Note: the PDK is modified. The flow below ran on IHP SG13G2 with a modified .lib file, in which the cells' delays, pin capacitances and power were randomly rescaled. The results are therefore not those of the original IHP SG13G2. The other PDK files (.lef, .gds, wire RC) are unchanged.

<file path="src/rtl/fifo_adapter_wr_arbiter_pkg.sv">
// Shared types and sizing for the FIFO adapter write arbiter.
// The adapter and its benches reuse the default geometry from here.
package fifo_adapter_wr_arbiter_pkg;

    typedef enum logic [1:0] {
        IDLE  = 2'b01,
        BURST = 2'b10
    } state_e;

    localparam int DEF_DATA_IN_WIDTH  = 16;
    localparam int DEF_DATA_OUT_WIDTH = 128;
    localparam int DEF_ADDR_WIDTH     = 8;
    localparam int DEF_BURST_LEN      = 64;

    localparam int RATIO       = DEF_DATA_OUT_WIDTH / DEF_DATA_IN_WIDTH;
    localparam int BURST_WORDS = DEF_BURST_LEN / RATIO;
    localparam int DEPTH       = 2 ** DEF_ADDR_WIDTH;

    function automatic int words_of(int beats, int in_w, int out_w);
        return beats / (out_w / in_w);
    endfunction

endpackage

</file>
<file path="src/rtl/fifo_adapter_wr_arbiter_rr_pick.sv">
// Combinational round-robin picker: first set req bit after ptr,
// wrapping at N. ptr itself has the lowest priority.
module rr_pick #(
    parameter int N = 4
) (
    input  logic [N-1:0]         req,
    input  logic [$clog2(N)-1:0] ptr,
    output logic [N-1:0]         onehot,
    output logic [$clog2(N)-1:0] idx,
    output logic                 any
);

    always_comb begin
        onehot = '0;
        idx    = '0;
        any    = 1'b0;
        for (int i = 1; i <= N; i++) begin
            if (!any && req[(int'(ptr) + i) % N]) begin
                any = 1'b1;
                idx = ($clog2(N))'((int'(ptr) + i) % N);
                onehot[(int'(ptr) + i) % N] = 1'b1;
            end
        end
    end

endmodule

</file>
<file path="src/rtl/fifo_adapter_wr_arbiter.sv">
// Round-robin burst arbiter sharing one narrow-to-wide FIFO adapter
// between NUM_REQ producers; one grant = one whole burst.
module fifo_adapter_wr_arbiter
    import fifo_adapter_wr_arbiter_pkg::*;
#(
    parameter int NUM_REQ        = 4,
    parameter int DATA_IN_WIDTH  = DEF_DATA_IN_WIDTH,
    parameter int DATA_OUT_WIDTH = DEF_DATA_OUT_WIDTH,
    parameter int ADDR_WIDTH     = DEF_ADDR_WIDTH,
    parameter int BURST_LEN      = DEF_BURST_LEN,
    parameter int PIPE_SLACK     = 2
) (
    input  logic                             clk,
    input  logic                             rst,
    input  logic [NUM_REQ-1:0]               req_pend_i,
    input  logic [NUM_REQ-1:0]               req_vld_i,
    input  logic [NUM_REQ*DATA_IN_WIDTH-1:0] req_dat_i,
    output logic [NUM_REQ-1:0]               req_rdy_o,
    output logic                             wr_ena_o,
    output logic [DATA_IN_WIDTH-1:0]         wr_dat_o,
    input  logic                             wr_full_i,
    input  logic [ADDR_WIDTH:0]              fifo_cnt_i,
    output logic [NUM_REQ-1:0]               grant_o,
    output logic [$clog2(NUM_REQ)-1:0]       grant_id_o,
    output logic                             busy_o
);

    localparam int IW  = $clog2(NUM_REQ);
    localparam int BCW = $clog2(BURST_LEN);
    localparam int BW  = words_of(BURST_LEN, DATA_IN_WIDTH, DATA_OUT_WIDTH);

    localparam logic [ADDR_WIDTH:0] DEP  = (ADDR_WIDTH+1)'(2 ** ADDR_WIDTH);
    localparam logic [ADDR_WIDTH:0] NEED = (ADDR_WIDTH+1)'(BW + PIPE_SLACK);
    localparam logic [BCW-1:0]      LAST = BCW'(BURST_LEN - 1);

    state_e               state_q, state_d;
    logic [NUM_REQ-1:0]   grant_q, grant_d;
    logic [IW-1:0]        ptr_q, ptr_d;
    logic [BCW-1:0]       beat_q, beat_d;

    logic [ADDR_WIDTH:0]  free;
    logic                 space_ok;
    logic [NUM_REQ-1:0]   pick_oh;
    logic [IW-1:0]        pick_idx;
    logic                 pick_any;

    assign free     = DEP - fifo_cnt_i;
    assign space_ok = (free >= NEED);

    rr_pick #(
        .N (NUM_REQ)
    ) u_pick (
        .req    (req_pend_i),
        .ptr    (ptr_q),
        .onehot (pick_oh),
        .idx    (pick_idx),
        .any    (pick_any)
    );

    always_ff @(posedge clk) begin
        if (rst) begin
            state_q <= IDLE;
            grant_q <= '0;
            ptr_q   <= IW'(NUM_REQ - 1);
            beat_q  <= '0;
        end else begin
            state_q <= state_d;
            grant_q <= grant_d;
            ptr_q   <= ptr_d;
            beat_q  <= beat_d;
        end
    end

    // The last owner doubles as the round-robin pointer.
    always_comb begin
        state_d   = state_q;
        grant_d   = grant_q;
        ptr_d     = ptr_q;
        beat_d    = beat_q;
        req_rdy_o = '0;
        wr_ena_o  = 1'b0;
        wr_dat_o  = '0;
        unique case (state_q)
            IDLE: begin
                if (space_ok && pick_any) begin
                    state_d = BURST;
                    grant_d = pick_oh;
                    ptr_d   = pick_idx;
                    beat_d  = '0;
                end
            end
            BURST: begin
                wr_dat_o = req_dat_i[int'(ptr_q)*DATA_IN_WIDTH +: DATA_IN_WIDTH];
                req_rdy_o[ptr_q] = ~wr_full_i & ~rst;
                wr_ena_o = req_vld_i[ptr_q] & ~wr_full_i & ~rst;
                if (wr_ena_o) begin
                    if (beat_q == LAST) begin
                        state_d = IDLE;
                        grant_d = '0;
                        beat_d  = '0;
                    end else begin
                        beat_d = beat_q + 1'b1;
                    end
                end
            end
            default: begin
                state_d = IDLE;
                grant_d = '0;
                beat_d  = '0;
            end
        endcase
    end

    assign grant_o    = grant_q;
    assign grant_id_o = ptr_q;
    assign busy_o     = (state_q == BURST);

endmodule

</file>
<file path="config.mk">
export PLATFORM = ihp-sg13g2
export DESIGN_NAME = fifo_adapter_wr_arbiter
export DESIGN_NICKNAME = d
export VERILOG_FILES = /design/src/rtl/fifo_adapter_wr_arbiter_pkg.sv /design/src/rtl/fifo_adapter_wr_arbiter_rr_pick.sv /design/src/rtl/fifo_adapter_wr_arbiter.sv
export SDC_FILE = /design/constraint.sdc
export NUM_CORES = 1
export LEC_CHECK = 0
export BUFFER_PORTS_ARGS = -buffer_cell sg13g2_buf_2
export CORE_UTILIZATION = 41
export DETAILED_ROUTE_END_ITERATION = 8
export LIB_FILES = /design/modified/sg13g2_stdcell_typ_1p20V_25C.lib
export PLACE_DENSITY = 0.78
export SLEW_MARGIN = 10
export SYNTH_ARGS = -nofsm -noshare
export SYNTH_HDL_FRONTEND = slang
export SYNTH_HIERARCHICAL = 1
export SYNTH_SLANG_ARGS = --single-unit
</file>
<file path="constraint.sdc">
create_clock -name clk -period 1.25 [get_ports clk]
set_input_delay 0 -clock clk [delete_from_list [all_inputs] [get_ports clk]]
set_output_delay 0 -clock clk [all_outputs]
set_load 0.03 [all_outputs]
</file>
<file path="ihp-sg13g2_excerpts/config.mk">
# Excerpt of ihp-sg13g2/config.mk
# A value set with ?= is a default, which the design's own settings replace.
export DONT_USE_CELLS += \
sg13g2_lgcp_1 \
sg13g2_sighold \
sg13g2_slgcp_1 \
sg13g2_dfrbp_2
export MIN_ROUTING_LAYER    ?= Metal2
export MAX_ROUTING_LAYER    ?= Metal5
</file>
<file path="ihp-sg13g2_excerpts/tech.lef">
# Excerpt of ihp-sg13g2/lef/sg13g2_tech.lef
LAYER Metal2
  TYPE ROUTING ;
  DIRECTION VERTICAL ;
  PITCH 0.48 ;
  WIDTH 0.20 ;
END Metal2
LAYER Metal3
  TYPE ROUTING ;
  DIRECTION HORIZONTAL ;
  PITCH 0.42 ;
  WIDTH 0.20 ;
END Metal3
LAYER Metal4
  TYPE ROUTING ;
  DIRECTION VERTICAL ;
  PITCH 0.48 ;
  WIDTH 0.20 ;
END Metal4
LAYER Metal5
  TYPE ROUTING ;
  DIRECTION HORIZONTAL ;
  PITCH 0.42 ;
  WIDTH 0.20 ;
END Metal5
# Excerpt of ihp-sg13g2/lef/sg13g2_stdcell.lef
SITE CoreSite
  CLASS CORE ;
  SIZE 0.48 BY 3.78 ;
END CoreSite
</file>
<file path="ihp-sg13g2_excerpts/setRC.tcl">
# Excerpt of ihp-sg13g2/setRC.tcl
# Resistance in kohm and capacitance in pF, per um of wire. Final timing uses extracted values instead.
set_layer_rc -layer Metal2 -resistance 2.53519E-03 -capacitance 1.69121E-04
set_layer_rc -layer Metal3 -resistance 1.54329E-03 -capacitance 1.82832E-04
set_layer_rc -layer Metal4 -resistance 6.31424E-04 -capacitance 1.66454E-04
set_layer_rc -layer Metal5 -resistance 6.84051E-04 -capacitance 8.57431E-05
set_wire_rc -signal -resistance 2.07259E-03 -capacitance 1.73072E-04
set_wire_rc -clock -resistance 2.48603E-03 -capacitance 1.44812E-04
</file>
<file path="ihp-sg13g2_excerpts/modified/cells.lib">
/* modified .lib: these are not the original PDK's values */
/* Excerpt of the modified library that the flow read. Cells: for some kinds of gate, the type with
   the most instances after synthesis (run 1). It also covers part of the worst setup path after
   synthesis (run 1). Delay tables are given for some arcs of that path, cut to the rows and columns
   near its slews and loads. Of an arc's conditions, only those that set its delay on the path are
   kept. Further tables are examples, with their first few index points only. Everything else is
   left out. */
/* /design/modified/sg13g2_stdcell_typ_1p20V_25C.lib (modified) */
library (sg13g2_stdcell_typ_1p20V_25C) {
  delay_model : table_lookup;
  capacitive_load_unit (1,pf);
  leakage_power_unit : "1pW";
  time_unit : "1ns";
  voltage_unit : "1V";
  nom_voltage : 1.2;
  power_lut_template (POWER_7x7ds1) {
    variable_1 : input_transition_time;
    variable_2 : total_output_net_capacitance;
  }
  lu_table_template (TIMING_DELAY_7x7ds1) {
    variable_1 : input_net_transition;
    variable_2 : total_output_net_capacitance;
  }
  power_lut_template (passive_POWER_7x1ds1) {
    variable_1 : input_transition_time;
  }
  cell (sg13g2_a21oi_1) {
    area : 9.072;
    cell_leakage_power : 170.571;
    pin (Y) {
      direction : "output";
      function : "!((A1*A2)+B1)";
    }
    pin (A1) {
      direction : "input";
      capacitance : 0.0030742;
    }
    pin (A2) {
      direction : "input";
      capacitance : 0.00311048;
    }
    pin (B1) {
      direction : "input";
      capacitance : 0.00293586;
    }
  }
  cell (sg13g2_a21oi_2) {
    area : 14.5152;
    pin (Y) {
      direction : "output";
      function : "!((A1*A2)+B1)";
      timing () {
        related_pin : "A1";
        timing_sense : negative_unate;
        timing_type : combinational;
        cell_fall (TIMING_DELAY_7x7ds1) {
          index_1 ("0.0186, 0.0966, 0.174");
          index_2 ("0.001, 0.0468");
          values ( \
            "0.0411477, 0.152337", \
            "0.0726452, 0.200252", \
            "0.0919584, 0.242237" \
          );
        }
      }
    }
    pin (A1) {
      direction : "input";
      capacitance : 0.0059293;
    }
    pin (A2) {
      direction : "input";
      capacitance : 0.00620189;
    }
    pin (B1) {
      direction : "input";
      capacitance : 0.00575291;
    }
  }
  cell (sg13g2_and2_1) {
    area : 9.072;
    cell_leakage_power : 312.375;
    pin (X) {
      direction : "output";
      function : "(A*B)";
      internal_power () {
        related_pin : "B";
        rise_power (POWER_7x7ds1) {
          index_1 ("0.0186, 0.0966, 0.174");
          index_2 ("0.001, 0.0234, 0.039");
          values ( \
            "0.0061981, 0.00651733, 0.00651919", \
            "0.00600255, 0.00628832, 0.00636473", \
            "0.00596693, 0.00620514, 0.00623271" \
          );
        }
      }
    }
    pin (A) {
      direction : "input";
      capacitance : 0.00226288;
    }
    pin (B) {
      direction : "input";
      capacitance : 0.00225715;
    }
  }
  cell (sg13g2_and4_1) {
    area : 14.5152;
    pin (X) {
      direction : "output";
      function : "(A*B*C*D)";
      timing () {
        related_pin : "C";
        timing_sense : positive_unate;
        timing_type : combinational;
        cell_rise (TIMING_DELAY_7x7ds1) {
          index_1 ("0.0186, 0.0966, 0.174");
          index_2 ("0.001, 0.0234");
          values ( \
            "0.192661, 0.310827", \
            "0.232859, 0.351434", \
            "0.263497, 0.383702" \
          );
        }
      }
    }
    pin (A) {
      direction : "input";
      capacitance : 0.0021091;
    }
    pin (B) {
      direction : "input";
      capacitance : 0.00222125;
    }
    pin (C) {
      direction : "input";
      capacitance : 0.00221716;
    }
    pin (D) {
      direction : "input";
      capacitance : 0.00222424;
    }
  }
  cell (sg13g2_buf_1) {
    area : 7.2576;
    cell_leakage_power : 195.261;
    pin (X) {
      direction : "output";
      function : "A";
    }
    pin (A) {
      direction : "input";
      capacitance : 0.00230866;
    }
  }
  cell (sg13g2_buf_2) {
    area : 9.072;
    pin (X) {
      direction : "output";
      function : "A";
      timing () {
        related_pin : "A";
        timing_sense : positive_unate;
        timing_type : combinational;
        cell_rise (TIMING_DELAY_7x7ds1) {
          index_1 ("0.0186, 0.0966");
          index_2 ("0.001, 0.0468");
          values ( \
            "0.0499008, 0.11232", \
            "0.0832225, 0.146603" \
          );
        }
      }
    }
    pin (A) {
      direction : "input";
      capacitance : 0.00267165;
    }
  }
  cell (sg13g2_dfrbpq_1) {
    area : 48.9888;
    cell_leakage_power : 1153.77;
    pin (Q) {
      direction : "output";
      function : "IQ";
      timing () {
        related_pin : "CLK";
        timing_sense : non_unate;
        timing_type : rising_edge;
        cell_fall (TIMING_DELAY_7x7ds1) {
          index_1 ("0.0186, 0.0966, 0.174");
          index_2 ("0.039, 0.0648");
          values ( \
            "0.297352, 0.367048", \
            "0.343556, 0.413215", \
            "0.374319, 0.443957" \
          );
        }
      }
    }
    pin (CLK) {
      direction : "input";
      capacitance : 0.00324053;
      internal_power () {
        rise_power (passive_POWER_7x1ds1) {
          index_1 ("0.0186, 0.0966, 0.174");
          values ( \
            "0.00938978, 0.00906142, 0.00908386" \
          );
        }
      }
    }
    pin (D) {
      direction : "input";
      capacitance : 0.00166096;
    }
    pin (RESET_B) {
      direction : "input";
      capacitance : 0.00595139;
    }
    ff (IQ,IQN) {
      clear : "RESET_B'";
      clocked_on : "CLK";
      next_state : "D";
    }
  }
  cell (sg13g2_inv_1) {
    area : 5.4432;
    cell_leakage_power : 139.867;
    pin (Y) {
      direction : "output";
      function : "!(A)";
      timing () {
        related_pin : "A";
        timing_sense : negative_unate;
        timing_type : combinational;
        cell_rise (TIMING_DELAY_7x7ds1) {
          index_1 ("0.0186, 0.0966, 0.174");
          index_2 ("0.001, 0.0234");
          values ( \
            "0.0176856, 0.0730113", \
            "0.0342567, 0.109546", \
            "0.042535, 0.138486" \
          );
        }
      }
    }
    pin (A) {
      direction : "input";
      capacitance : 0.00266673;
    }
  }
  cell (sg13g2_mux2_1) {
    area : 18.144;
    pin (X) {
      direction : "output";
      function : "(!S*A0)+(S*A1)";
      timing () {
        related_pin : "S";
        timing_sense : negative_unate;
        timing_type : combinational;
        when : "(A0 * !A1)";
        cell_rise (TIMING_DELAY_7x7ds1) {
          index_1 ("0.0186, 0.0966");
          index_2 ("0.001, 0.0234");
          values ( \
            "0.107473, 0.171868", \
            "0.138443, 0.202934" \
          );
        }
      }
    }
    pin (A0) {
      direction : "input";
      capacitance : 0.00291958;
    }
    pin (A1) {
      direction : "input";
      capacitance : 0.00302884;
    }
    pin (S) {
      direction : "input";
      capacitance : 0.00530283;
    }
  }
  cell (sg13g2_mux4_1) {
    area : 38.1024;
    cell_leakage_power : 632.366;
    pin (X) {
      direction : "output";
      function : "(A0*(!S0*!S1))+(A1*(S0*!S1))+(A2*(!S0*S1))+(A3*(S0*S1))";
      timing () {
        related_pin : "S0";
        timing_sense : negative_unate;
        timing_type : combinational;
        when : "(A2 * !A3 * S1)";
        cell_rise (TIMING_DELAY_7x7ds1) {
          index_1 ("0.0186, 0.0966");
          index_2 ("0.001, 0.0234");
          values ( \
            "0.163474, 0.238454", \
            "0.198164, 0.273447" \
          );
        }
      }
      internal_power () {
        related_pin : "S1";
        rise_power (POWER_7x7ds1) {
          index_1 ("0.0186, 0.0966, 0.174");
          index_2 ("0.001, 0.0234, 0.039");
          values ( \
            "0.00557735, 0.00580175, 0.00583603", \
            "0.0057974, 0.0060692, 0.00608705", \
            "0.00600136, 0.00620694, 0.00626094" \
          );
        }
      }
    }
    pin (A0) {
      direction : "input";
      capacitance : 0.00292152;
    }
    pin (A1) {
      direction : "input";
      capacitance : 0.00289773;
    }
    pin (A2) {
      direction : "input";
      capacitance : 0.0029201;
    }
    pin (A3) {
      direction : "input";
      capacitance : 0.00298495;
    }
    pin (S0) {
      direction : "input";
      capacitance : 0.00866122;
    }
    pin (S1) {
      direction : "input";
      capacitance : 0.00526895;
    }
  }
  cell (sg13g2_nand2b_1) {
    area : 9.072;
    cell_leakage_power : 279.101;
    pin (Y) {
      direction : "output";
      function : "!(!A_N*B)";
    }
    pin (A_N) {
      direction : "input";
      capacitance : 0.00235429;
    }
    pin (B) {
      direction : "input";
      capacitance : 0.00317664;
    }
  }
  cell (sg13g2_nand3_1) {
    area : 9.072;
    pin (Y) {
      direction : "output";
      function : "!(A*B*C)";
      timing () {
        related_pin : "C";
        timing_sense : negative_unate;
        timing_type : combinational;
        cell_fall (TIMING_DELAY_7x7ds1) {
          index_1 ("0.0186, 0.0966");
          index_2 ("0.001, 0.0234, 0.039");
          values ( \
            "0.0474354, 0.159786, 0.236918", \
            "0.0688011, 0.185723, 0.263269" \
          );
        }
      }
    }
    pin (A) {
      direction : "input";
      capacitance : 0.00302376;
    }
    pin (B) {
      direction : "input";
      capacitance : 0.00315996;
    }
    pin (C) {
      direction : "input";
      capacitance : 0.00312813;
    }
  }
  cell (sg13g2_nor3_1) {
    area : 9.072;
    cell_leakage_power : 180.66;
    pin (Y) {
      direction : "output";
      function : "!(A+B+C)";
      timing () {
        related_pin : "A";
        timing_sense : negative_unate;
        timing_type : combinational;
        cell_rise (TIMING_DELAY_7x7ds1) {
          index_1 ("0.0186, 0.0966");
          index_2 ("0.001, 0.0234, 0.039");
          values ( \
            "0.0898169, 0.322454, 0.482206", \
            "0.119738, 0.354491, 0.514744" \
          );
        }
      }
    }
    pin (A) {
      direction : "input";
      capacitance : 0.00243889;
    }
    pin (B) {
      direction : "input";
      capacitance : 0.00244803;
    }
    pin (C) {
      direction : "input";
      capacitance : 0.002348;
    }
  }
  cell (sg13g2_o21ai_1) {
    area : 9.072;
    cell_leakage_power : 316.6;
    pin (Y) {
      direction : "output";
      function : "!((A1+A2)*B1)";
      timing () {
        related_pin : "A1";
        timing_sense : negative_unate;
        timing_type : combinational;
        cell_rise (TIMING_DELAY_7x7ds1) {
          index_1 ("0.0186, 0.0966, 0.174");
          index_2 ("0.001, 0.0234");
          values ( \
            "0.0568153, 0.190083", \
            "0.0810461, 0.217627", \
            "0.0968014, 0.2412" \
          );
        }
      }
    }
    pin (A1) {
      direction : "input";
      capacitance : 0.0028321;
    }
    pin (A2) {
      direction : "input";
      capacitance : 0.0028061;
    }
    pin (B1) {
      direction : "input";
      capacitance : 0.00269609;
    }
  }
  cell (sg13g2_or2_1) {
    area : 9.072;
    cell_leakage_power : 198.768;
    pin (X) {
      direction : "output";
      function : "(A+B)";
      timing () {
        related_pin : "A";
        timing_sense : positive_unate;
        timing_type : combinational;
        cell_rise (TIMING_DELAY_7x7ds1) {
          index_1 ("0.0186, 0.0966");
          index_2 ("0.001, 0.0234");
          values ( \
            "0.0834227, 0.181065", \
            "0.138425, 0.236841" \
          );
        }
      }
    }
    pin (A) {
      direction : "input";
      capacitance : 0.00234531;
    }
    pin (B) {
      direction : "input";
      capacitance : 0.00218226;
    }
  }
  cell (sg13g2_tiehi) {
    area : 7.2576;
    cell_leakage_power : 95.2284;
    pin (L_HI) {
      direction : "output";
      function : "1";
    }
  }
}
</file>
# results with the modified .lib
# ---- Use of the excerpt's cells after synthesis (run 1)
# cell n total_area_um2
set synth_cells_by_type {}
lappend synth_cells_by_type {and2_1 20 181.4}
lappend synth_cells_by_type {mux4_1 17 647.7}
lappend synth_cells_by_type {dfrbpq_1 14 685.8}
lappend synth_cells_by_type {nand2b_1 13 117.9}
lappend synth_cells_by_type {a21oi_1 12 108.9}
lappend synth_cells_by_type {nor3_1 11 99.8}
lappend synth_cells_by_type {o21ai_1 11 99.8}
lappend synth_cells_by_type {buf_1 8 58.1}
lappend synth_cells_by_type {inv_1 8 43.5}
lappend synth_cells_by_type {nand3_1 6 54.4}
lappend synth_cells_by_type {mux2_1 3 54.4}
lappend synth_cells_by_type {a21oi_2 3 43.5}
lappend synth_cells_by_type {buf_2 3 27.2}
lappend synth_cells_by_type {or2_1 3 27.2}
lappend synth_cells_by_type {and4_1 1 14.5}
lappend synth_cells_by_type {tiehi 1 7.3}
lappend synth_cells_by_type {{types not in the excerpt (15)} 43 477.1}
lappend synth_cells_by_type {total 177 2748.8}

# ---- Worst setup path after synthesis (run 1), arc by arc
# No wires, ideal clock.
dict set report synth_path_start {
  path_type {reg-to-reg}
  launch_clk_at_ns 0.0000
}
# cell arc edges in_slew_ns fanout load_cap_pF cell_delay_ns
set synth_path_arcs {}
lappend synth_path_arcs {dfrbpq_1 {CLK to Q} {rise to fall} 0.0000 8 0.0529 0.3239}
lappend synth_path_arcs {buf_8 {A to X} {fall to fall} 0.2032 3 0.0119 0.1208}
lappend synth_path_arcs {mux4_1 {S0 to X} {fall to rise} 0.0250 4 0.0102 0.1970}
lappend synth_path_arcs {and4_1 {C to X} {rise to rise} 0.0636 1 0.0027 0.2250}
lappend synth_path_arcs {buf_2 {A to X} {rise to rise} 0.0546 7 0.0239 0.0967}
lappend synth_path_arcs {nand3_1 {C to Y} {rise to fall} 0.0538 1 0.0052 0.0788}
lappend synth_path_arcs {mux2_1 {S to X} {fall to rise} 0.0662 1 0.0059 0.1404}
lappend synth_path_arcs {a21oi_2 {A1 to Y} {rise to fall} 0.0398 1 0.0017 0.0514}
dict set report synth_capture {
  arrival_time_ns 1.2339
  required_ns 1.0962
  slack_ns -0.1377
}

# results with the modified .lib
==> results.py, run 1 <==
metrics = {
    "outcome": {
        "status": "finished, final reports clean",
    },
    "sta": {
        "slew_violations": 0,
        "fin_skew_ps": 4.54,
        "min_period_ps": 1220,
        "finalSetupViolations": 0,
        "drv_fanout": 0,
        "max-slew-margin-rel_pct": 90.3,
        "rsz0062_at_grt": "yes",
        "timing.final.ws_setup_ps": 34.5,
        "period_share_pct": 97.2,
        "hold_viol": 0,
        "max_freq_mhz": 823,
        "timing.setup.tns_ps": 0,
        "worstMarginPinSlew_ps": 242,
    },
    "drt": {
        "drt_iter0_markers": 110,
        "wl_per_cell_um": 25.4,
        "antenna_left": 0,
        "vias": 1703,
        "wl_um": 8030,
        "viasPerCell": 5.39,
        "wl_metal4_um": 150,
        "drt-pass1-iter-count": 4,
        "route.metal3.wl_um": 2590,
        "drc_errors": 0,
        "drt-metal2-wl_um": 5290,
    },
    "worst_setup_path": {
        "worstPathRequired_ps": 1260,
        "worstPathArrival_ps": 1230,
        "worstSetupStartpointType": "flip-flop",
        "worstPathMaxFanout": 7,
        "critPathKind": "reg2reg",
        "ff2ff_path_depth": 6,
        "endpoint_kind": "flip-flop",
    },
    "synth": {
        "synth_comb_area_leader": "simple AND/OR/NAND/NOR gates",
        "synth-compound-area-share_pct": 12.5,
        "synthFlopType": "dfrbpq_1",
        "synth_cells": 177,
        "ys_ff_latch": 14,
        "synth.distinct_cells": 31,
        "yosys_warnings": 4,
        "yosysSeqAreaShare_pct": 25.0,
        "synth_mux_area_share_pct": 25.5,
        "syn_area_mm2": 0.00275,
        "yosys.area_share.simple_pct": 31.2,
        "synthXorXnorAreaFrac_pct": 0,
        "syn_area_per_cell_um2": 15.5,
    },
    "global_routing": {
        "antenna_found_initial": 0,
        "grt_pass1_vias": 1779,
        "grt_overflow_total": 0,
        "grt_usage_pct": 7.71,
        "grt_max_degree": 9,
        "grt_pass1_wl_um": 11900,
    },
    "pwr": {
        "power.density_mw_per_mm2": 345,
        "power.total_uw": 1390,
        "leakage_uw": 0.297,
        "irDropWorstVdd_mv": 3.04,
    },
    "place": {
        "pre_cts_ws_ps": 14.9,
        "dp_hpwl_um": 7000,
        "placed_cells": 311,
        "gp_congestion": 0.518,
        "port_buffers": 111,
    },
    "clock_network": {
        "clkTransAtPathRegs_ps": 50,
        "root_buffer": "buf_4",
        "clock-sinks": 14,
        "htree_levels": 1,
        "cts_hold_buf": 0,
        "clk_path_buf_depth": 2,
        "clk_latency_ps": 160,
        "cts_tree": "done",
        "cts_inserted_buffers": 3,
    },
    "flow_run": {
        "cap_viol_max_count": 0,
    },
    "floorplan": {
        "initial_core_util_pct": 42.4,
        "nWellTaps": 0,
        "dieWidth_um": 117,
        "ios": 112,
        "rows": 21,
        "die_h_um": 117,
        "core_mm2": 0.00648,
        "die_area_mm2": 0.0137,
    },
    "hold_path": {
        "hold_path_depth": 2,
        "hold_class": "in2reg",
    },
    "cells_and_area": {
        "area_growth_pct": 46.8,
        "fillCellCount": 377,
        "drive_gt1_share_pct": 41.5,
        "antenna-diode-count": 0,
        "fin_cells": 316,
        "fin_util_pct": 62.3,
        "fin_nets": 401,
    },
}
-- repair_timing --
action | 4_1_cts | 5_1_grt
pin swaps | 0 | 1
resized for setup | 5 | 7
setup buffers | 0 | 1
setup endpoints to repair | 18 | 25
-- cell usage after synthesis (5+ instances only) --
cell type	n	share of area, %
nor3_1	11	3.6
and2_1	20	6.6
inv_1	8	1.6
nand2b_1	13	4.3
dfrbpq_1	14	25
buf_1	8	2.1
nand3b_1	5	2.3
mux4_1	17	24
a21oi_1	12	4.0
nor2_1	8	2.1
o21ai_1	11	3.6
and3_1	5	2.3
nand2_1	6	1.6
nand3_1	6	2.0
-- path summary, 6_finish.rpt --
check | start | endpoint | slack [ps]
worst max register to register | grant_id_o[0]$_SDFFE_PP1P_ | grant_o[2]$_SDFFE_PP0P_ | 30
worst min register to register | grant_o[0]$_SDFFE_PP0P_ | grant_o[0]$_SDFFE_PP0P_ | 350
worst min-delay path | rst | beat_q[5]$_SDFFE_PP0P_ | 9
worst max-delay path | grant_id_o[0]$_SDFFE_PP1P_ | grant_o[2]$_SDFFE_PP0P_ | 30
-- routing by layer --
layer | share of wire [%] | track usage, % | vias up
Metal2 | 66 | 23.1 | 734
Metal4 | 1.9 | 0 | 0
Metal1 | - | - | 939
Metal5 | 0 | 0 | -
Metal3 | 32 | 9.53 | 30
-- flip-flops by register name, indices dropped and copies added (netlist names) --
signal	count
grant_id_o	2
beat_q	6
state_q	2
grant_o	4
-- cell families after synthesis --
kind of cell | after synthesis
simple gates | 89
compound gates | 33
mux | 20
buf+inv | 20
flops | 14
other cells | 1
-- final cells by class --
class                   count  area, um2  area share [%]
tie cells                  14        102            2.52
multi-input cells         142       1910            47.4
flip-flops and latches     14        688            17.0
inverters                   8       43.5            1.08
clock buffers               4       50.8            1.26
repair buffers            134       1240            30.7
-- where the power goes --
| group | switching (uW) | internal, uW |
|---|---|---|
| clock | 108 | 106 |
| sequential | 11.2 | 541 |
| combinational | 289 | 337 |
-- placed cells by master (no fill, tap or decap) --
master,n
nor2_2,1
buf_4,7
nor2b_2,1
nand2b_2,1
and4_1,1
buf_8,2
buf_2,112
dfrbpq_2,1
dfrbpq_1,13
nand3b_1,5
buf_1,17
a21oi_1,12
tiehi,14
o21ai_1,11
nor3_2,2
nand2_1,6
and3_1,5
nor4_2,1
or2_1,3
mux2_1,3
nand2b_1,13
a22oi_1,1
nor2_1,8
or3_1,1
nor4_1,2
a21oi_2,3
and2_1,20
inv_1,8
nor2b_1,3
mux4_1,17
nor3_1,10
nand3_1,6
a21o_1,4
a221oi_1,2
-- critical path, cell delays in order, from the launching register on --
cell and delay (ps):
dfrbpq_2 240, mux4_1 200, and4_1 200, buf_4 110
a21oi_2 60, nor3_2 160, o21ai_1 100
-- per-stage QoR --
step / hold slack (ps) / area (um2)
after floorplan: 161 / 2840
after global placement: 182 / 3920
after detailed placement: 184 / 3920
after CTS: 7.30 / 3990
after global routing: 10.8 / 4040
final: 8.77 / 4040
(Power assumes the default switching activity.)
==> run 2, diff against run 1 <==
--- a/config.mk
+++ b/config.mk
@@ -6,7 +6,10 @@
 export NUM_CORES = 1
 export LEC_CHECK = 0
 export BUFFER_PORTS_ARGS = -buffer_cell sg13g2_buf_2
+export CORE_MARGIN = 20
 export CORE_UTILIZATION = 41
+export CTS_BUF_LIST = sg13g2_buf_8 sg13g2_buf_16
+export CTS_CLUSTER_SIZE = 8
 export DETAILED_ROUTE_END_ITERATION = 8
 export LIB_FILES = /design/modified/sg13g2_stdcell_typ_1p20V_25C.lib
 export PLACE_DENSITY = 0.78
# results with the modified .lib
==> results.py, run 2 (synthesized netlist as in run 1, its figures left out) <==
metrics = {
    "global_routing": {
        "antenna_found_initial": 0,
        "grt_pass1_vias": 1666,
        "grt_pass1_wl_um": 12000,
        "grt_max_degree": 9,
        "grt_overflow_total": 0,
        "grt_usage_pct": 7.39,
    },
    "drt": {
        "drt-pass1-iter-count": 4,
        "antenna_left": 0,
        "drt_iter0_markers": 136,
        "drc_errors": 0,
        "wl_um": 8680,
        "viasPerCell": 5.47,
        "vias": 1723,
        "wl_per_cell_um": 27.6,
    },
    "cells_and_area": {
        "fillCellCount": 346,
        "fin_cells": 315,
        "top_register": "beat_q",
        "seqCellArea_um2": 691,
        "fin_nets": 400,
        "area_growth_pct": 46.2,
        "drive_gt1_share_pct": 43.2,
        "final_common_cell": "buf_2",
        "largest_reg_flops": 6,
        "mostFrequentLayoutCells": "119 x buf_2, 20 x and2_1, 17 x mux4_1, 14 x tiehi",
        "multi_input_area_mm2": 0.00191,
        "antenna-diode-count": 0,
    },
    "sta": {
        "min_period_ps": 1210,
        "slew_violations": 0,
        "max-slew-margin-rel_pct": 90.1,
        "drv_fanout": 0,
        "period_share_pct": 96.4,
        "finalSetupViolations": 0,
        "fin_skew_ps": 1.04,
        "hold_viol": 0,
        "timing.final.ws_setup_ps": 44.7,
        "rsz0062_at_grt": "yes",
        "timing.setup.tns_ps": 0,
        "max_freq_mhz": 830,
        "worstMarginPinSlew_ps": 248,
        "hold_slack_ps": 61.4,
    },
    "worst_setup_path": {
        "cpLargestDelayFamily": "simple AND/OR/NAND/NOR gates",
        "worstPathRequired_ps": 1220,
        "worstPathMaxFanout": 7,
        "crit_buf_inv": 2,
        "worstPathArrival_ps": 1180,
        "endpoint_kind": "flip-flop",
        "cpMostUsedCell": "buf_2",
        "critPathKind": "reg2reg",
        "worstSetupStartpointType": "flip-flop",
        "cp_cell_sequence": "mux4_1 > and4_1 > buf_2 > a21oi_2 > nor3_2 > buf_2 > o21ai_1",
        "reg2reg_to": "grant_o[3]$_SDFFE_PP0P_",
        "slowest_stage": "dfrbpq_2",
        "ff2ff_path_depth": 7,
        "reg2reg_slack_ps": 40,
        "r2r-start": "grant_id_o[0]$_SDFFE_PP1P_",
        "max_stage_delay_ps": 230,
    },
    "clock_network": {
        "cts_hold_buf": 0,
        "htree_levels": 1,
        "clock-sinks": 14,
        "clk_latency_ps": 120,
        "cts_inserted_buffers": 3,
        "cts_tree": "done",
        "root_buffer": "buf_8",
        "clkTransAtPathRegs_ps": 30,
        "clk_path_buf_depth": 2,
    },
    "hold_path": {
        "worstHoldEndpoint": "state_q[1]$_SDFFE_PP0P_",
        "hold_path.startpoint": "rst",
        "hold_path_depth": 2,
        "hold_class": "in2reg",
    },
    "floorplan": {
        "ios": 112,
        "dieWidth_um": 122,
        "die_h_um": 122,
        "rows": 20,
        "nWellTaps": 0,
        "core_mm2": 0.00617,
        "die_area_mm2": 0.0149,
        "initial_core_util_pct": 44.6,
    },
    "pwr": {
        "power.total_uw": 1490,
        "power_frac_seq_pct": 37.4,
        "p_int_uw": 1060,
        "swShare_pct": 28.4,
        "leakage_uw": 0.268,
        "p_clk_share_pct": 21.1,
        "power.density_mw_per_mm2": 370,
        "irDropWorstVdd_mv": 4.94,
        "combPwrFrac_pct": 41.5,
        "p_sw_uw": 422,
    },
    "place": {
        "gp_congestion": 0.504,
        "dp_hpwl_um": 7590,
        "port_buffers": 111,
        "placed_cells": 309,
        "pre_cts_ws_ps": 28.5,
    },
    "outcome": {
        "status": "finished, final reports clean",
    },
    "flow_run": {
        "cap_viol_max_count": 0,
    },
}
-- run 2: changes by cell type in the layout (fill, tap and decap cells not counted), sizes merged --
| cell | delta |
|---|---|
| inv | +1 |
| buf | -2 |
-- run 2: repair_timing --
item | CTS | global route
setup endpoints to repair | 11 | 24
pin swaps | 0 | 2
hold endpoints to repair | 0 | 0
gates cloned | 0 | 0
resized for setup | 4 | 8
setup buffers | 0 | 2
-- run 2: worst max path at each step --
stage	from	depth (start not counted)	slack (ps)	to
floorplan	grant_id_o[0]$_SDFFE_PP1P_	7	-30	beat_q[5]$_SDFFE_PP0P_
global placement	grant_id_o[0]$_SDFFE_PP1P_	6	60	wr_dat_o[7]
detailed placement	state_q[0]$_SDFFE_PP1P_	5	30	beat_q[3]$_SDFFE_PP0P_
CTS	grant_id_o[0]$_SDFFE_PP1P_	6	3	wr_dat_o[7]
global route	grant_id_o[0]$_SDFFE_PP1P_	7	-20	grant_o[1]$_SDFFE_PP0P_
finish	grant_id_o[0]$_SDFFE_PP1P_	7	40	grant_o[3]$_SDFFE_PP0P_
-- run 2: area by class of cell --
| class | instances | area share, % |
|---|---|---|
| multi-input cells | 142 | 47.5 |
| repair buffers | 133 | 29.8 |
| flip-flops and latches | 14 | 17.2 |
| tie cells | 14 | 2.53 |
| clock buffers | 3 | 1.76 |
| inverters | 8 | 1.08 |
| clock inverters | 1 | 0.135 |
-- run 2: per-stage QoR --
stage | utilization, % | instance area, um2
after floorplan | - | 2840
after global placement | 63.1 | 3890
after detailed placement | 63.1 | 3890
after CTS | 64.5 | 3980
after global routing | 65.1 | 4020
final | 65.1 | 4020
-- run 2: routing by layer --
layer   wire length, um  GRT usage (%)  vias to the layer above  share of wire (%)
Metal5                0              0                        -                  0
Metal4              193              0                        0                2.2
Metal3             2850           9.39                       41                 33
Metal2             5640           21.7                      747                 65
Metal1                -              -                      935                  -
-- run 2: power by group through the flow --
stage	clock network [uW]	registers, uW	logic [uW]
4_1_cts	319	555	599
3_3_place_gp	0	558	582
5_1_grt	343	557	656
2_1_floorplan	0	583	368
6_report	314	555	616
3_5_place_dp	0	560	592
==> run 3, diff against run 2 <==
--- a/config.mk
+++ b/config.mk
@@ -6,13 +6,16 @@
 export NUM_CORES = 1
 export LEC_CHECK = 0
 export BUFFER_PORTS_ARGS = -buffer_cell sg13g2_buf_2
+export CELL_PAD_IN_SITES_DETAIL_PLACEMENT = 2
+export CELL_PAD_IN_SITES_GLOBAL_PLACEMENT = 2
+export CORE_ASPECT_RATIO = 1.75
 export CORE_MARGIN = 20
-export CORE_UTILIZATION = 41
+export CORE_UTILIZATION = 28
 export CTS_BUF_LIST = sg13g2_buf_8 sg13g2_buf_16
 export CTS_CLUSTER_SIZE = 8
 export DETAILED_ROUTE_END_ITERATION = 8
 export LIB_FILES = /design/modified/sg13g2_stdcell_typ_1p20V_25C.lib
-export PLACE_DENSITY = 0.78
+export PLACE_DENSITY_LB_ADDON = 0.1
 export SLEW_MARGIN = 10
 export SYNTH_ARGS = -nofsm -noshare
 export SYNTH_HDL_FRONTEND = slang
==> constraint.sdc (replaced) <==
create_clock -name clk -period 1.5 [get_ports clk]
set_input_delay 0 -clock clk [delete_from_list [all_inputs] [get_ports clk]]
set_output_delay 0 -clock clk [all_outputs]
set_load 0.03 [all_outputs]
# results with the modified .lib
==> results.py, run 3 (synthesized netlist as in run 1, its figures left out) <==
metrics = {
    "worst_setup_path": {
        "worstSetupStartpointType": "flip-flop",
        "crit_end": "beat_q[4]$_SDFFE_PP0P_",
        "endpoint_kind": "flip-flop",
        "reg2reg_slack_ps": 130,
        "max_stage_delay_ps": 380,
        "slowest_stage": "and4_1",
        "ff2ff_path_depth": 5,
        "reg2reg_to": "beat_q[4]$_SDFFE_PP0P_",
        "worstPathArrival_ps": 1330,
        "crit_path_start": "grant_id_o[0]$_SDFFE_PP1P_",
        "r2r-start": "grant_id_o[0]$_SDFFE_PP1P_",
        "cp_cell_sequence": "mux4_1 > and4_1 > a21oi_1 > nor4_1 > nor2b_1",
        "worstPathMaxFanout": 7,
        "critPathKind": "reg2reg",
        "worstPathRequired_ps": 1460,
    },
    "sta": {
        "rsz0062_at_grt": "no",
        "drv_fanout": 0,
        "fin_skew_ps": 0.892,
        "min_period_ps": 1370,
        "slew_violations": 0,
        "max-slew-margin-rel_pct": 86.6,
        "finalSetupViolations": 0,
        "hold_viol": 0,
        "worstMarginPinSlew_ps": 336,
        "hold_slack_ps": 137,
        "max_freq_mhz": 732,
        "timing.setup.tns_ps": 0,
        "period_share_pct": 91.1,
    },
    "global_routing": {
        "metal2_usage_pct": 16.2,
        "top_usage_layer": "Metal2",
        "grt_max_degree": 9,
        "grt_usage_pct": 6.40,
        "grt_pass1_wl_um": 13500,
        "antenna_found_initial": 0,
        "grt_pass1_vias": 1740,
        "metal3_usage_pct": 9.99,
        "grtUsagemetal4_pct": 0,
        "grt_overflow_total": 0,
    },
    "drt": {
        "viasPerCell": 5.32,
        "wl_per_cell_um": 31.4,
        "drc_errors": 0,
        "wl_metal4_um": 23,
        "drt-pass1-iter-count": 4,
        "vias": 1638,
        "route.metal3.wl_um": 4670,
        "drt-metal2-wl_um": 4980,
        "wl_um": 9670,
        "antenna_left": 0,
        "drt_iter0_markers": 77,
    },
    "pwr": {
        "leakage_uw": 0.572,
        "irDropWorstVdd_mv": 6.57,
        "p_sw_uw": 349,
        "swShare_pct": 28.7,
        "p_int_uw": 866,
        "p_clk_share_pct": 21.1,
        "power_frac_seq_pct": 37.9,
        "combPwrFrac_pct": 40.9,
        "power.density_mw_per_mm2": 309,
    },
    "floorplan": {
        "nWellTaps": 0,
        "initial_core_util_pct": 29.6,
        "ios": 112,
        "rows": 33,
        "die_area_mm2": 0.0197,
        "dieWidth_um": 115,
        "die_h_um": 171,
        "core_mm2": 0.00928,
    },
    "hold_path": {
        "hold_class": "in2reg",
    },
    "cells_and_area": {
        "fin_cells": 308,
        "fin_nets": 394,
        "largest_reg_flops": 6,
        "area_growth_pct": 43.0,
        "antenna-diode-count": 0,
        "mostFrequentLayoutCells": "113 x buf_2, 20 x and2_1, 17 x mux4_1",
        "drive_gt1_share_pct": 39.9,
        "final_common_cell": "buf_2",
        "top_register": "beat_q",
    },
    "flow_run": {
        "cap_viol_max_count": 0,
    },
    "clock_network": {
        "cts_tree": "done",
        "htree_levels": 1,
        "clk_latency_ps": 110,
        "clkTransAtPathRegs_ps": 30,
        "root_buffer": "buf_8",
        "clk_path_buf_depth": 2,
        "clock-sinks": 14,
        "cts_inserted_buffers": 3,
    },
    "place": {
        "gp_congestion": 0.520,
        "dp_hpwl_um": 8680,
        "placed_cells": 305,
        "port_buffers": 111,
    },
    "outcome": {
        "status": "finished, final reports clean",
    },
}
run 3: cell count changes in the layout (fill, tap and decap cells not counted), sizes merged:
cell / previous run / this run
buf: 136 / 130
inv: 9 / 8
run 3: per-stage QoR:
step	total power (uW)	area, um2	setup WS, ps	utilization [%]
after floorplan	792	2840	112	-
after global placement	955	3860	149	41.6
after detailed placement	966	3860	94.5	41.6
after CTS	1230	3930	66.7	42.3
after global routing	1280	3930	38.5	42.4
final	1220	3930	134	42.4
run 3: worst min-delay path by stage:
stage	cells past startpoint	start	slack, ps	end
final	5	req_pend_i[0]	140	grant_o[0]$_SDFFE_PP0P_
after global routing	2	rst	150	grant_id_o[1]$_SDFFE_PP1P_
after CTS	5	req_pend_i[0]	130	grant_o[0]$_SDFFE_PP0P_
after detailed placement	5	req_pend_i[0]	260	grant_o[0]$_SDFFE_PP0P_
after global placement	5	req_pend_i[0]	250	grant_o[0]$_SDFFE_PP0P_
after floorplan	4	req_pend_i[1]	160	grant_o[1]$_SDFFE_PP0P_
run 3: power groups by stage:
stage / clock network [uW] / logic (uW) / registers [uW]
after global placement: 0 / 490 / 464
after CTS: 265 / 503 / 461
after global routing: 278 / 540 / 462
final: 257 / 498 / 461
after detailed placement: 0 / 501 / 465
after floorplan: 0 / 307 / 485
run 3: cell type report:
class / instances / area [um2]
Sequential cell: 14 / 686
Clock buffer: 3 / 70.8
Tie cell: 14 / 102
Timing Repair Buffer: 127 / 1130
Multi-Input combinational cell: 142 / 1900
Fill cell: 687 / 5350
Inverter: 8 / 43.5
run 3: repair_timing:
action,in CTS,in global routing
setup endpoints to repair,6,4
gates resized for setup,1,1
setup buffers,0,0
cloned,0,0
hold buffers,0,0
run 3: layer usage:
layer	vias up	part of all wire [%]
Metal1	920	-
Metal2	714	51
Metal3	4	48
Metal4	0	0.24
Metal5	-	0
run 3: worst max-delay path, delay by kind of cell (launching register included):
family	cells	cell delay (ps)
AND/OR/NAND/NOR	3	630
multiplexers	1	230
AO/OA/AOI/OAI	1	130
flip-flops	1	230
